--- config.mk ---
export PLATFORM = asap7
export DESIGN_NAME = arp_req_flat
export DESIGN_NICKNAME = d
export VERILOG_FILES = /design/src/rtl/arp_req_if.sv /design/src/rtl/arp_req.sv /design/src/flat_wrapper.sv
export SDC_FILE = /design/constraint.sdc
export NUM_CORES = 1
export LEC_CHECK = 0
export BUFFER_PORTS_ARGS = -buffer_cell BUFx2_ASAP7_75t_R
export CORE_ASPECT_RATIO = 0.5
export CORE_UTILIZATION = 53
export CORNER = TC
export DETAILED_ROUTE_END_ITERATION = 6
export PLACE_DENSITY = 0.83
export SETUP_SLACK_MARGIN = 2.0
export SYNTH_ARGS = -nofsm -noshare
export SYNTH_HDL_FRONTEND = slang
export SYNTH_SLANG_ARGS = --single-unit
--- constraint.sdc ---
# times in ps, capacitances in fF
create_clock -name gmii_tx_clk -period 970 [get_ports gmii_tx_clk]
set_clock_uncertainty 20 [all_clocks]
set_input_delay 194 -clock gmii_tx_clk [delete_from_list [all_inputs] [get_ports gmii_tx_clk]]
set_output_delay 194 -clock gmii_tx_clk [all_outputs]
set_load 10 [all_outputs]
--- src/rtl/arp_req_if.sv ---
// Signal bundle for the ARP request initiator: request control, decoded ARP
// replies from the receiver, the shared TX arbiter handshake and GMII transmit.
interface arp_req_if;
  logic        start;
  logic [31:0] des_ip;
  logic [31:0] board_ip;
  logic [47:0] board_mac;
  logic        arp_valid;
  logic [31:0] dec_ip;
  logic [47:0] dec_mac;
  logic        arp_tx_sel;
  logic        arp_tx_req;
  logic        arp_tx_done;
  logic        gmii_tx_en;
  logic [7:0]  gmii_txd;
  logic        busy;
  logic        resolved;
  logic [47:0] res_mac;
  logic        fail;

  modport master (
    output start, des_ip, board_ip, board_mac, arp_valid, dec_ip, dec_mac, arp_tx_sel,
    input  arp_tx_req, arp_tx_done, gmii_tx_en, gmii_txd, busy, resolved, res_mac, fail
  );

  modport slave (
    input  start, des_ip, board_ip, board_mac, arp_valid, dec_ip, dec_mac, arp_tx_sel,
    output arp_tx_req, arp_tx_done, gmii_tx_en, gmii_txd, busy, resolved, res_mac, fail
  );
endinterface

--- src/rtl/arp_req.sv ---
// ARP request initiator: sends a broadcast ARP request with FCS on GMII,
// waits for the matching reply, retries on timeout and latches the resolved MAC.
module arp_req #(
  parameter int TIMEOUT_CYCLES = 125_000_000,
  parameter int MAX_RETRY      = 3,
  parameter int IFG_CYCLES     = 12
) (
  input  logic     gmii_tx_clk,
  input  logic     rst,
  arp_req_if.slave bus
);
  localparam int FRAME_LEN = 72;
  localparam int TMR_MAX   = (TIMEOUT_CYCLES > IFG_CYCLES) ? TIMEOUT_CYCLES : IFG_CYCLES;
  localparam int TW        = $clog2(TMR_MAX + 1);
  localparam int RW        = (MAX_RETRY < 1) ? 1 : $clog2(MAX_RETRY + 1);
  localparam logic [TW-1:0] TMR_TIMEOUT = TW'(TIMEOUT_CYCLES - 1);
  localparam logic [TW-1:0] TMR_IFG     = TW'(IFG_CYCLES - 1);
  localparam logic [RW-1:0] RETRY_LAST  = RW'(MAX_RETRY);
  // EtherType, HTYPE, PTYPE, HLEN, PLEN, OPER as one big-endian constant
  localparam logic [79:0] ARP_FIXED = 80'h0806_0001_0800_0604_0001;

  typedef enum logic [2:0] {S_IDLE, S_REQ, S_SEND, S_IFG, S_WAIT} state_t;

  state_t        r_state, w_state_next;
  logic [6:0]    r_cnt;
  logic [TW-1:0] r_tmr;
  logic [RW-1:0] r_retry;
  logic [31:0]   r_des_ip;
  logic [31:0]   r_crc;
  logic [47:0]   r_res_mac;
  logic          r_resolved, r_matched, r_done, r_fail, r_tx_en;
  logic [7:0]    r_txd;
  logic [7:0]    w_frame [FRAME_LEN];
  logic [31:0]   w_fcs;
  logic          w_match, w_timeout, w_last;

  function automatic logic [31:0] crc32_byte(input logic [31:0] crc, input logic [7:0] data);
    logic [31:0] c;
    c = crc ^ {24'h0, data};
    for (int k = 0; k < 8; k++)
      c = c[0] ? ((c >> 1) ^ 32'hEDB88320) : (c >> 1);
    return c;
  endfunction

  assign w_fcs = ~r_crc;

  genvar gi;
  generate
    for (gi = 0; gi < FRAME_LEN; gi++) begin : g_frame
      if (gi < 7) begin : g_pre
        assign w_frame[gi] = 8'h55;
      end else if (gi == 7) begin : g_sfd
        assign w_frame[gi] = 8'hD5;
      end else if (gi < 14) begin : g_bcast
        assign w_frame[gi] = 8'hFF;
      end else if (gi < 20) begin : g_src
        assign w_frame[gi] = bus.board_mac[8*(19-gi) +: 8];
      end else if (gi < 30) begin : g_fixed
        assign w_frame[gi] = ARP_FIXED[8*(29-gi) +: 8];
      end else if (gi < 36) begin : g_sha
        assign w_frame[gi] = bus.board_mac[8*(35-gi) +: 8];
      end else if (gi < 40) begin : g_spa
        assign w_frame[gi] = bus.board_ip[8*(39-gi) +: 8];
      end else if (gi < 46) begin : g_tha
        assign w_frame[gi] = 8'h00;
      end else if (gi < 50) begin : g_tpa
        assign w_frame[gi] = r_des_ip[8*(49-gi) +: 8];
      end else if (gi < 68) begin : g_pad
        assign w_frame[gi] = 8'h00;
      end else begin : g_fcs
        assign w_frame[gi] = w_fcs[8*(gi-68) +: 8];
      end
    end
  endgenerate

  assign w_last    = (r_cnt == 7'(FRAME_LEN));
  assign w_timeout = (r_state == S_WAIT) && (r_tmr == TMR_TIMEOUT);
  assign w_match   = bus.arp_valid && (bus.dec_ip == r_des_ip) &&
                     ((r_state == S_SEND) || (r_state == S_IFG) || (r_state == S_WAIT));

  always_ff @(posedge gmii_tx_clk or posedge rst) begin
    if (rst) r_state <= S_IDLE;
    else     r_state <= w_state_next;
  end

  always_comb begin
    w_state_next = r_state;
    case (r_state)
      S_IDLE: if (bus.start) w_state_next = S_REQ;
      S_REQ:  if (bus.arp_tx_sel) w_state_next = S_SEND;
      S_SEND: if (w_last) w_state_next = S_IFG;
      S_IFG: begin
        if (w_match)               w_state_next = S_IDLE;
        else if (r_tmr == TMR_IFG) w_state_next = r_matched ? S_IDLE : S_WAIT;
      end
      S_WAIT: begin
        if (w_match)        w_state_next = S_IDLE;
        else if (w_timeout) w_state_next = (r_retry < RETRY_LAST) ? S_REQ : S_IDLE;
      end
      default: w_state_next = S_IDLE;
    endcase
  end

  always_ff @(posedge gmii_tx_clk or posedge rst) begin
    if (rst) begin
      r_cnt      <= '0;
      r_tmr      <= '0;
      r_retry    <= '0;
      r_des_ip   <= '0;
      r_crc      <= '1;
      r_res_mac  <= '0;
      r_resolved <= 1'b0;
      r_matched  <= 1'b0;
      r_done     <= 1'b0;
      r_fail     <= 1'b0;
      r_tx_en    <= 1'b0;
      r_txd      <= 8'h00;
    end else begin
      r_done <= 1'b0;
      r_fail <= 1'b0;
      case (r_state)
        S_IDLE: if (bus.start) begin
          r_des_ip   <= bus.des_ip;
          r_resolved <= 1'b0;
          r_matched  <= 1'b0;
          r_retry    <= '0;
        end
        S_REQ: if (bus.arp_tx_sel) begin
          r_tx_en <= 1'b1;
          r_txd   <= w_frame[0];
          r_cnt   <= 7'd1;
          r_crc   <= '1;
        end
        S_SEND: begin
          if (w_last) begin
            r_tx_en <= 1'b0;
            r_txd   <= 8'h00;
            r_done  <= 1'b1;
          end else begin
            r_txd <= w_frame[r_cnt];
            r_cnt <= r_cnt + 7'd1;
            // FCS covers destination MAC through pad only
            if (r_cnt >= 7'd8 && r_cnt < 7'd68)
              r_crc <= crc32_byte(r_crc, w_frame[r_cnt]);
          end
        end
        S_WAIT: if (w_timeout && !w_match) begin
          if (r_retry < RETRY_LAST) r_retry <= r_retry + RW'(1);
          else                      r_fail  <= 1'b1;
        end
        default: ;
      endcase

      if (w_match) begin
        r_res_mac  <= bus.dec_mac;
        r_resolved <= 1'b1;
        if (r_state == S_SEND) r_matched <= 1'b1;
      end

      // Shared timer for IFG and reply timeout, restarted on every state change
      if (((r_state == S_IFG) || (r_state == S_WAIT)) && (w_state_next == r_state))
        r_tmr <= r_tmr + TW'(1);
      else
        r_tmr <= '0;
    end
  end

  assign bus.arp_tx_req  = (r_state == S_REQ) || (r_state == S_SEND);
  assign bus.busy        = (r_state != S_IDLE);
  assign bus.arp_tx_done = r_done;
  assign bus.gmii_tx_en  = r_tx_en;
  assign bus.gmii_txd    = r_txd;
  assign bus.resolved    = r_resolved;
  assign bus.res_mac     = r_res_mac;
  assign bus.fail        = r_fail;
endmodule

--- src/flat_wrapper.sv ---
// flat-port wrapper written by rule: the top's interface ports become plain ports
module arp_req_flat 
#(
  parameter int TIMEOUT_CYCLES = 125_000_000,
  parameter int MAX_RETRY      = 3,
  parameter int IFG_CYCLES     = 12
)
  (gmii_tx_clk, rst, bus_start, bus_des_ip, bus_board_ip, bus_board_mac, bus_arp_valid, bus_dec_ip, bus_dec_mac, bus_arp_tx_sel, bus_arp_tx_req, bus_arp_tx_done, bus_gmii_tx_en, bus_gmii_txd, bus_busy, bus_resolved, bus_res_mac, bus_fail);
  arp_req_if bus_i ();
  input  logic gmii_tx_clk;
  input  logic rst;
  input wire logic [$bits(bus_i.start)-1:0] bus_start;
  input wire logic [$bits(bus_i.des_ip)-1:0] bus_des_ip;
  input wire logic [$bits(bus_i.board_ip)-1:0] bus_board_ip;
  input wire logic [$bits(bus_i.board_mac)-1:0] bus_board_mac;
  input wire logic [$bits(bus_i.arp_valid)-1:0] bus_arp_valid;
  input wire logic [$bits(bus_i.dec_ip)-1:0] bus_dec_ip;
  input wire logic [$bits(bus_i.dec_mac)-1:0] bus_dec_mac;
  input wire logic [$bits(bus_i.arp_tx_sel)-1:0] bus_arp_tx_sel;
  output wire logic [$bits(bus_i.arp_tx_req)-1:0] bus_arp_tx_req;
  output wire logic [$bits(bus_i.arp_tx_done)-1:0] bus_arp_tx_done;
  output wire logic [$bits(bus_i.gmii_tx_en)-1:0] bus_gmii_tx_en;
  output wire logic [$bits(bus_i.gmii_txd)-1:0] bus_gmii_txd;
  output wire logic [$bits(bus_i.busy)-1:0] bus_busy;
  output wire logic [$bits(bus_i.resolved)-1:0] bus_resolved;
  output wire logic [$bits(bus_i.res_mac)-1:0] bus_res_mac;
  output wire logic [$bits(bus_i.fail)-1:0] bus_fail;
  assign bus_i.start = bus_start;
  assign bus_i.des_ip = bus_des_ip;
  assign bus_i.board_ip = bus_board_ip;
  assign bus_i.board_mac = bus_board_mac;
  assign bus_i.arp_valid = bus_arp_valid;
  assign bus_i.dec_ip = bus_dec_ip;
  assign bus_i.dec_mac = bus_dec_mac;
  assign bus_i.arp_tx_sel = bus_arp_tx_sel;
  assign bus_arp_tx_req = bus_i.arp_tx_req;
  assign bus_arp_tx_done = bus_i.arp_tx_done;
  assign bus_gmii_tx_en = bus_i.gmii_tx_en;
  assign bus_gmii_txd = bus_i.gmii_txd;
  assign bus_busy = bus_i.busy;
  assign bus_resolved = bus_i.resolved;
  assign bus_res_mac = bus_i.res_mac;
  assign bus_fail = bus_i.fail;
  arp_req #(.TIMEOUT_CYCLES(TIMEOUT_CYCLES), .MAX_RETRY(MAX_RETRY), .IFG_CYCLES(IFG_CYCLES)) u_core (.gmii_tx_clk(gmii_tx_clk), .rst(rst), .bus(bus_i));
endmodule
==> impl_metrics.json, run 1 <==
{
  "cts-buffers-inserted": 17,
  "placementRows": 45,
  "dieArea_um2": 382,
  "dpl-instance-area_um2": 185,
  "tightest_slew_ps": 257,
  "ir_drop_mv": 5.47,
  "maxCapViolCount": 0,
  "grt-ovfl-total": 0,
  "pwr-share-comb_pct": 69.2,
  "leakagePower_nw": 146,
  "postCtsSetupRepairBufs": 0,
  "power.total_w": 0.00174,
  "timing.hold.ws_ps": 37.2,
  "tns_ps": 0,
  "drt-total-wl_um": 4080,
  "p_int_w": 0.00101,
  "cp-end-kind": "flop",
  "p_clk_share_pct": 13.3,
  "slew_headroom_pct": 19.8,
  "outcome": "finished clean",
  "grt_pass1_wl_um": 6230,
  "place_inst": 1624,
  "synth_area_um2": 161,
  "cts.sink_count": 164,
  "netSwitchingPower_w": 0.000732,
  "ys_top_cells_by_area": "DFFASRHQNx1 39%, XNOR2x2 8.8%, OA21x2 5.3%, OR3x1 4.8%, NAND2x1 4.5%",
  "async_reset_ff_share_pct": 100,
  "p_per_area_nw_per_um2": 9020,
  "cts_max_level": 4,
  "avgSynthCellArea_um2": 0.136,
  "ys_types": 36,
  "cts_buffer_depth": 2,
  "ys_seq_area_share_pct": 38.6,
  "fp.coreArea_um2": 299,
  "vias": 13183,
  "rsz0062_at_grt": "false",
  "dr.first_iter.drc_count": 390,
  "netlist_instances": 1182,
  "first_global_vias": 11981,
  "cp_max_fo": 100,
  "finalSetupViolCount": 0,
  "cts_root_buf": "BUFx8",
  "diodes": 0,
  "fin_crit_sh_pct": 71.0,
  "fp.dieH_um": 14.3,
  "dpl.hpwl_um": 3080,
  "crit_required_ps": 1002,
  "grt_max_degree": 101,
  "gp_congestion": 0.628,
  "path_clk_slew_ps": 14,
  "crit_type": "reg -> reg",
  "min_path_type": "reg -> reg",
  "die_x_um": 26.7,
  "pin_count": 259,
  "final_area_um2": 193,
  "post_cts_resized": 0,
  "drcViolationCount": 0,
  "cp-start-kind": "flop",
  "grt_usage_pct": 12.8,
  "synth_ff_type": "DFFASRHQNx1",
  "io_buffers": 258,
  "crit_arrival_ps": 720,
  "postCtsHoldBufs": 0,
  "postRouteAntennaNets": 0,
  "syn_to_final_growth_pct": 20.0,
  "drt-pass1-iter-count": 4,
  "viasPerCell": 7.96,
  "ys_ff_latch": 164,
  "p_sw_share_pct": 41.9,
  "synth_top_area_cell": "DFFASRHQNx1",
  "drive_above_1_share_pct": 40.1,
  "finalHoldViolCount": 0,
  "yosysTopAreaCellShare_pct": 38.6,
  "fin_crit_ps": 689,
  "fin_nets": 1750,
  "ys_warn_count": 1,
  "cts_tree": "done",
  "stdcell_count": 1656,
  "initial_core_util_pct": 53.9,
  "power_frac_seq_pct": 17.4,
  "fmax_ghz": 1.45,
  "maxSlewViolCount": 0,
  "worstSkewPairLatency_ps": 82,
  "routedWlPerCell_um": 2.46
}
state kept, by name (all words and copies together) (netlist names):
signal	cells
u_core.r_retry	2
u_core.bus.fail	1
u_core.r_tmr	27
u_core.bus.resolved	1
u_core.r_state	3
u_core.r_des_ip	32
u_core.bus.arp_tx_done	1
u_core.r_cnt	7
u_core.bus.gmii_tx_en	1
u_core.bus.res_mac	48
u_core.bus.gmii_txd	8
u_core.r_crc	32
u_core.r_matched	1
kinds of logic after synthesis:
family / count (synthesis) / synth area share [%]
AO/OA/AOI/OAI: 293 / 21.1
buffers and inverters: 215 / 7.23
XOR/XNOR: 99 / 9.85
other: 1 / 0.0271
AND/OR/NAND/NOR: 410 / 23.2
flip-flops: 164 / 38.6
power by group through the flow:
stage | Combinational [W] | Sequential [W] | Clock [W]
after floorplan | 0.00111 | 0.000284 | 0
final | 0.00121 | 0.000304 | 0.000232
after global placement | 0.00118 | 0.000305 | 0
after detailed placement | 0.00119 | 0.000306 | 0
after CTS | 0.00120 | 0.000303 | 0.000233
after global routing | 0.00124 | 0.000307 | 0.000240
final cells by class:
type                       count  area, µm²
fill                        1454        106
multi-input combinational    802       87.3
sequential                   164       62.2
timing repair buffer         266       19.6
tie                          164       7.17
inverter                     138       6.08
clock buffer                  18       5.51
clock inverter                14       3.03
tap                           90       2.62
worst max-delay path, stage by stage (launching register included):
cell         delay [ps]
DFFASRHQNx1          58
BUFx6f               37
NOR3x1               79
OA211x2              63
AO221x1              32
AO222x2              46
AO21x1               30
XOR2x2               54
XNOR2x2              48
XNOR2x2              42
XNOR2x2              31
XNOR2x2              36
AOI22x1              14
layout by cell type, fill, tap and decap left out, types with 3 or more instances in the layout:
master        count
OA21x2           84
OA31x2            4
OA33x2            3
OR5x1            14
BUFx3             7
AND3x1           62
NOR2x1           27
CKINVDCx5p33      4
AO22x1            6
AOI21x1          35
AO221x1          10
AOI221x1          4
OR3x1            88
AND2x2           55
OA211x2          48
DFFASRHQNx1     164
BUFx16f          16
XNOR2x2          88
BUFx2           258
NAND2x1          83
AOI211x1          4
AND5x1           15
OAI22x1           6
OR2x2            30
AND4x1           19
INVx1           137
AOI22x1          12
AO21x1           49
TIEHIx1         164
OAI21x1          20
OR4x1            15
INVx4             4
XOR2x2           11
cells in the mapped netlist, types with 2 or more instances:
master       count
NAND2x1         83
XOR2x2          11
OR5x1           14
OA33x2           3
OR3x1           88
AO32x1           2
AND5x1          15
AND3x1          62
AO221x1         10
AO21x1          49
INVx1          138
AO211x2          2
AO22x1           6
AOI22x1         12
OA21x2          84
DFFASRHQNx1    164
AOI21x1         35
NOR2x1          27
OR2x2           30
OAI22x1          6
BUFx2           77
OAI21x1         20
AND2x2          55
AOI211x1         4
OR4x1           15
OA31x2           4
OA211x2         48
AO31x2           2
AOI221x1         4
XNOR2x2         88
AND4x1          19
layer usage:
layer  up-vias  wire, µm  GRT usage (%)
M5           0       286           5.73
M4         278       537           3.45
M1        4648         -              -
M3        1220      1980           25.4
M6           0         0              0
M2        7037      1280           28.2
M7           -         0              0
path summary, 6_finish.rpt:
path,from,slack [ps],endpoint,cells after the start
max,u_core.r_cnt[1],281,u_core.r_crc[22],12
min,u_core.bus.gmii_txd[4],37,u_core.bus.gmii_txd[4],1
max reg2reg,u_core.r_cnt[1],281,u_core.r_crc[22],12
min reg2reg,u_core.bus.gmii_txd[4],37,u_core.bus.gmii_txd[4],1
max in group asynchronous,rst,577,u_core.r_crc[11],3
min in group asynchronous,rst,108,u_core.bus.res_mac[22],2
metrics by stage:
step                util, %  setup slack (ps)
global route           64.7               288
finish                 64.7               281
detailed placement     61.8               275
global placement       61.8               284
CTS                    64.7               307
floorplan                 -              79.1
Power figures use the tool's default switching activity.
==> run 2, diff against run 1 <==
--- a/config.mk
+++ b/config.mk
@@ -7,10 +7,10 @@
 export LEC_CHECK = 0
 export BUFFER_PORTS_ARGS = -buffer_cell BUFx2_ASAP7_75t_R
 export CORE_ASPECT_RATIO = 0.5
-export CORE_UTILIZATION = 53
+export CORE_UTILIZATION = 51
 export CORNER = TC
 export DETAILED_ROUTE_END_ITERATION = 6
-export PLACE_DENSITY = 0.83
+export PLACE_DENSITY = 0.84
 export SETUP_SLACK_MARGIN = 2.0
 export SYNTH_ARGS = -nofsm -noshare
 export SYNTH_HDL_FRONTEND = slang
==> constraint.sdc (replaced) <==
# times in ps, capacitances in fF
create_clock -name gmii_tx_clk -period 610 [get_ports gmii_tx_clk]
set_clock_uncertainty 20 [all_clocks]
set_input_delay 122 -clock gmii_tx_clk [delete_from_list [all_inputs] [get_ports gmii_tx_clk]]
set_output_delay 122 -clock gmii_tx_clk [all_outputs]
set_load 10 [all_outputs]
==> run 2 against run 1 <==
Against the previous run:
- hold slack improved by 0.91 ps
- non-clock buffer count is 26 higher
- critical path depth unchanged
- register-to-register slack worse by 280 ps
- highest routed layer unchanged
==> impl_metrics.json, run 2 (synthesis gave the netlist of run 1 again) <==
{
  "drt-pass1-iter-count": 6,
  "r2r_start": "u_core.r_cnt[1]",
  "cp_top_family": "simple AND/OR/NAND/NOR gates",
  "diodes": 0,
  "path_common_cell": "XNOR2x2",
  "cts_max_level": 4,
  "tightest_slew_ps": 236,
  "pin_count": 259,
  "drive_above_1_share_pct": 41.0,
  "stdcell_count": 1706,
  "drcViolationCount": 0,
  "vias": 13396,
  "maxSlewViolCount": 0,
  "crit_arrival_ps": 658,
  "path_buf_inv": 1,
  "routedWlPerCell_um": 2.52,
  "final_cell_mix": "261 x BUFx2, 164 x DFFASRHQNx1, 164 x TIEHIx1",
  "cp_max_fo": 61,
  "final_common_cell": "BUFx2",
  "crit_type": "reg -> reg",
  "postCtsSetupRepairBufs": 0,
  "worstSkewPairLatency_ps": 88,
  "maxCapViolCount": 0,
  "drt-total-wl_um": 4300,
  "post_cts_resized": 0,
  "gp_congestion": 0.651,
  "path_cells": "BUFx6f -> AND2x2 -> AO21x1 -> AOI22x1 -> AND4x1 -> OA31x2 -> XNOR2x2 -> XNOR2x2 -> XNOR2x2 -> AND5x1 -> OR4x1 -> OR3x1",
  "tns_ps": 0,
  "crit_required_ps": 665,
  "rsz0062_at_grt": "false",
  "placementRows": 46,
  "cp-end-kind": "flop",
  "finalHoldViolCount": 0,
  "syn_to_final_growth_pct": 21.2,
  "grt-ovfl-total": 0,
  "fmax_ghz": 1.66,
  "dpl.hpwl_um": 3310,
  "nFillCells": 1419,
  "fin_nets": 1776,
  "grt_pass1_wl_um": 6500,
  "ir_drop_mv": 7.19,
  "cts_buffer_depth": 2,
  "critical-path-max-stage-delay_ps": 88,
  "hp-start": "u_core.bus.gmii_tx_en",
  "cts-buffers-inserted": 17,
  "path_clk_slew_ps": 14,
  "fin_crit_ps": 604,
  "fp.dieH_um": 14.6,
  "slowest_stage": "DFFASRHQNx1",
  "leakagePower_nw": 150,
  "largest_reg_flops": 48,
  "viasPerCell": 7.85,
  "cts_root_buf": "BUFx8",
  "fp.coreArea_um2": 312,
  "io_buffers": 258,
  "initial_core_util_pct": 51.7,
  "p_per_area_nw_per_um2": 14400,
  "min_path_type": "reg -> reg",
  "fin_crit_sh_pct": 99.0,
  "first_global_vias": 12166,
  "die_x_um": 27.1,
  "cts_tree": "done",
  "critPathLaunch": "u_core.r_cnt[1]",
  "dieArea_um2": 395,
  "slew_headroom_pct": 26.4,
  "grt_max_degree": 62,
  "cts.sink_count": 164,
  "dr.first_iter.drc_count": 489,
  "place_inst": 1676,
  "cp-start-kind": "flop",
  "grt_usage_pct": 13.0,
  "postCtsHoldBufs": 0,
  "outcome": "finished clean",
  "finalSetupViolCount": 0,
  "postRouteAntennaNets": 0
}
-- run 2: worst reg2reg max path, delay by kind of cell (launching register included) --
kind                      cells  stage delay [ps]
and+or+nand+nor               5              208
DFF                           1               88
buffers and inverters         1               48
AOI/OAI and AO/OA             3               76
xor gates and xnor gates      3              151
-- run 2: area by class of cell --
type | instances | area, µm² | share of cell area (%)
sequential | 164 | 62.2 | 31.8
timing repair buffer | 292 | 22.2 | 11.4
clock inverter | 6 | 0.758 | 0.388
inverter | 138 | 6.09 | 3.12
multi-input combinational | 802 | 87.3 | 44.7
tie | 164 | 7.17 | 3.67
tap | 116 | 3.38 | 1.73
clock buffer | 24 | 6.23 | 3.19
-- run 2: power breakdown --
| group | total [W] | internal [W] | switching (W) | leakage (nW) |
|---|---|---|---|---|
| logic | 0.00198 | 0.00106 | 0.000920 | 112 |
| clock network | 0.000354 | 0.000217 | 0.000137 | 10.2 |
| registers | 0.000477 | 0.000374 | 0.000102 | 26.8 |
| total | 0.00281 | 0.00165 | 0.00116 | 150 |
-- run 2: final timing paths --
| check | endpoint | slack [ps] | depth (start not counted) |
|---|---|---|---|
| hold reg to reg | u_core.bus.gmii_tx_en | 38 | 1 |
| hold / removal | u_core.bus.gmii_tx_en | 38 | 1 |
| setup reg to reg | u_core.r_crc[23] | 6 | 12 |
| setup / recovery | u_core.r_crc[23] | 6 | 12 |
| min in group asynchronous | u_core.bus.gmii_txd[7] | 48 | 2 |
| max in group asynchronous | u_core.r_des_ip[13] | 365 | 3 |
-- run 2: stage by stage --
step / setup WS (ps) / util (%) / power, W / cell area, µm² / hold WS (ps)
after detailed placement: 28.5 / 60.4 / 0.00242 / 188 / 37.5
after floorplan: 34.1 / - / 0.00222 / 168 / 34.7
after global routing: 6.07 / 62.6 / 0.00288 / 195 / 40.4
after CTS: 21.6 / 62.6 / 0.00278 / 195 / 38.1
after global placement: 38.2 / 60.4 / 0.00239 / 188 / 37.5
final: 6.08 / 62.6 / 0.00281 / 195 / 38.1
-- run 2: routing by layer --
layer,GRT usage [%],routed length (µm)
M2,29.0,1350
M3,26.0,2100
M4,3.49,553
M5,5.17,297
M6,0,0
M7,0,0
==> run 3, diff against run 2 <==
--- a/config.mk
+++ b/config.mk
@@ -6,7 +6,7 @@
 export NUM_CORES = 1
 export LEC_CHECK = 0
 export BUFFER_PORTS_ARGS = -buffer_cell BUFx2_ASAP7_75t_R
-export CORE_ASPECT_RATIO = 0.5
+export CORE_ASPECT_RATIO = 1.4
 export CORE_UTILIZATION = 51
 export CORNER = TC
 export DETAILED_ROUTE_END_ITERATION = 6
==> run 3 against run 2 <==
Against the previous run:
- combinational power barely moved
- via count fell by 2.8%
- design area rose by 0.25%
- sequential share of layout area fell by 0.078 points
- clock power fell by 19%
- largest cell class unchanged
- largest power group unchanged
==> impl_metrics.json, run 3 (synthesis gave the netlist of run 1 again) <==
{
  "setup_ws_ps": 21.2,
  "fin_crit_ps": 589,
  "grt-ovfl-total": 0,
  "vias": 13023,
  "worstSkewPairLatency_ps": 89,
  "maxSlewViolCount": 0,
  "maxCapViolCount": 0,
  "postRouteAntennaNets": 0,
  "crit_required_ps": 655,
  "postCtsHoldBufs": 0,
  "crit_arrival_ps": 633,
  "io_buffers": 258,
  "drive_above_1_share_pct": 41.0,
  "fp.coreArea_um2": 311,
  "final_area_um2": 196,
  "cts.sink_count": 164,
  "ir_drop_mv": 9.93,
  "initial_core_util_pct": 51.8,
  "first_global_vias": 12003,
  "path_clk_slew_ps": 18,
  "fp.dieH_um": 23.0,
  "cts_max_level": 4,
  "finalSetupViolCount": 0,
  "dpl.hpwl_um": 3310,
  "final_cell_mix": "258 x BUFx2, 164 x DFFASRHQNx1, 164 x TIEHIx1",
  "drt-pass1-iter-count": 4,
  "cp_max_fo": 47,
  "outcome": "finished clean",
  "p_per_area_nw_per_um2": 13900,
  "rsz0062_at_grt": "false",
  "slew_headroom_pct": 26.6,
  "drcViolationCount": 0,
  "cts_tree": "done",
  "fin_nets": 1774,
  "die_x_um": 17.0,
  "min_path_type": "in -> reg",
  "grt_usage_pct": 13.1,
  "largest_reg_flops": 48,
  "dr.first_iter.drc_count": 317,
  "viasPerCell": 7.47,
  "postCtsSetupRepairBufs": 0,
  "fin_util_pct": 63.0,
  "fmax_ghz": 1.70,
  "placementRows": 77,
  "routedWlPerCell_um": 2.43,
  "grt_max_degree": 65,
  "cts_root_buf": "BUFx4",
  "post_cts_resized": 0,
  "pin_count": 259,
  "leakagePower_nw": 147,
  "gp_congestion": 0.638,
  "tns_ps": 0,
  "grt_pass1_wl_um": 6410,
  "dieArea_um2": 392,
  "finalHoldViolCount": 0,
  "place_ws_ps": 32.3,
  "cts_buffer_depth": 2,
  "crit_type": "reg -> reg",
  "cts-buffers-inserted": 17,
  "syn_to_final_growth_pct": 21.5,
  "diodes": 0,
  "cp-end-kind": "flop",
  "final_common_cell": "BUFx2",
  "tightest_slew_ps": 235,
  "drt-total-wl_um": 4250,
  "dpl-instance-area_um2": 189,
  "fin_crit_sh_pct": 96.5,
  "cp-start-kind": "flop"
}
-- run 3: changes by cell type in the layout (fill, tap and decap cells not counted), sizes merged --
cell,delta
BUF,-6
INV,+1
CKINVDC,+5
-- run 3: power by group --
part           internal, W  leakage (nW)  switching, W
Clock             0.000148          7.57      0.000140
Sequential        0.000373          26.8     0.0000955
Combinational      0.00105           112      0.000919
Total              0.00157           147       0.00115
-- run 3: area by class of cell --
| type | count | area (µm²) |
|---|---|---|
| flip-flops and latches | 164 | 62.2 |
| clock buffers | 20 | 3.98 |
| repair buffers | 290 | 22.0 |
| well taps | 154 | 4.49 |
| inverters | 138 | 6.08 |
| tie cells | 164 | 7.17 |
| multi-input cells | 802 | 87.3 |
| fillers | 1573 | 115 |
| clock inverters | 12 | 2.57 |
-- run 3: worst paths after layout --
kind / end / startpoint / cells past startpoint / slack, ps
worst max-delay path: u_core.r_crc[26] / u_core.r_cnt[1] / 12 / 21
worst min-delay path: u_core.r_des_ip[1] / bus_des_ip[1] / 3 / 33
worst max register to register: u_core.r_crc[26] / u_core.r_cnt[1] / 12 / 21
worst min register to register: u_core.bus.gmii_tx_en / u_core.bus.gmii_tx_en / 1 / 36
max in group asynchronous: u_core.bus.resolved / rst / 3 / 337
min in group asynchronous: u_core.bus.res_mac[44] / rst / 2 / 34
-- run 3: metrics by stage --
stage	std cells	total power (W)	hold WS [ps]
final	1744	0.00273	32.7
after global routing	1744	0.00280	26.6
after CTS	1744	0.00271	29.4
after detailed placement	1712	0.00242	37.3
after global placement	1712	0.00239	36.8
after floorplan	1345	0.00222	34.7
-- run 3: critical path, cell delays in order, from the launching register on --
cell and delay (ps):
DFFASRHQNx1 92, BUFx6f 45, AND2x2 41, AO21x1 27, AO221x1 34, AOI221x1 19
OA31x2 36, XNOR2x2 44, XNOR2x2 55, XNOR2x2 47, XNOR2x2 30, XNOR2x2 35
AOI22x1 14
-- run 3: layer usage --
layer  GRT usage, %  vias to the layer above  routed length (µm)
M7                0                        -                   0
M6                0                        0                   0
M5             6.65                        0                 312
M4             4.70                      205                 553
M3             26.7                     1101                2140
M2             26.4                     7021                1240
M1                -                     4696                   -
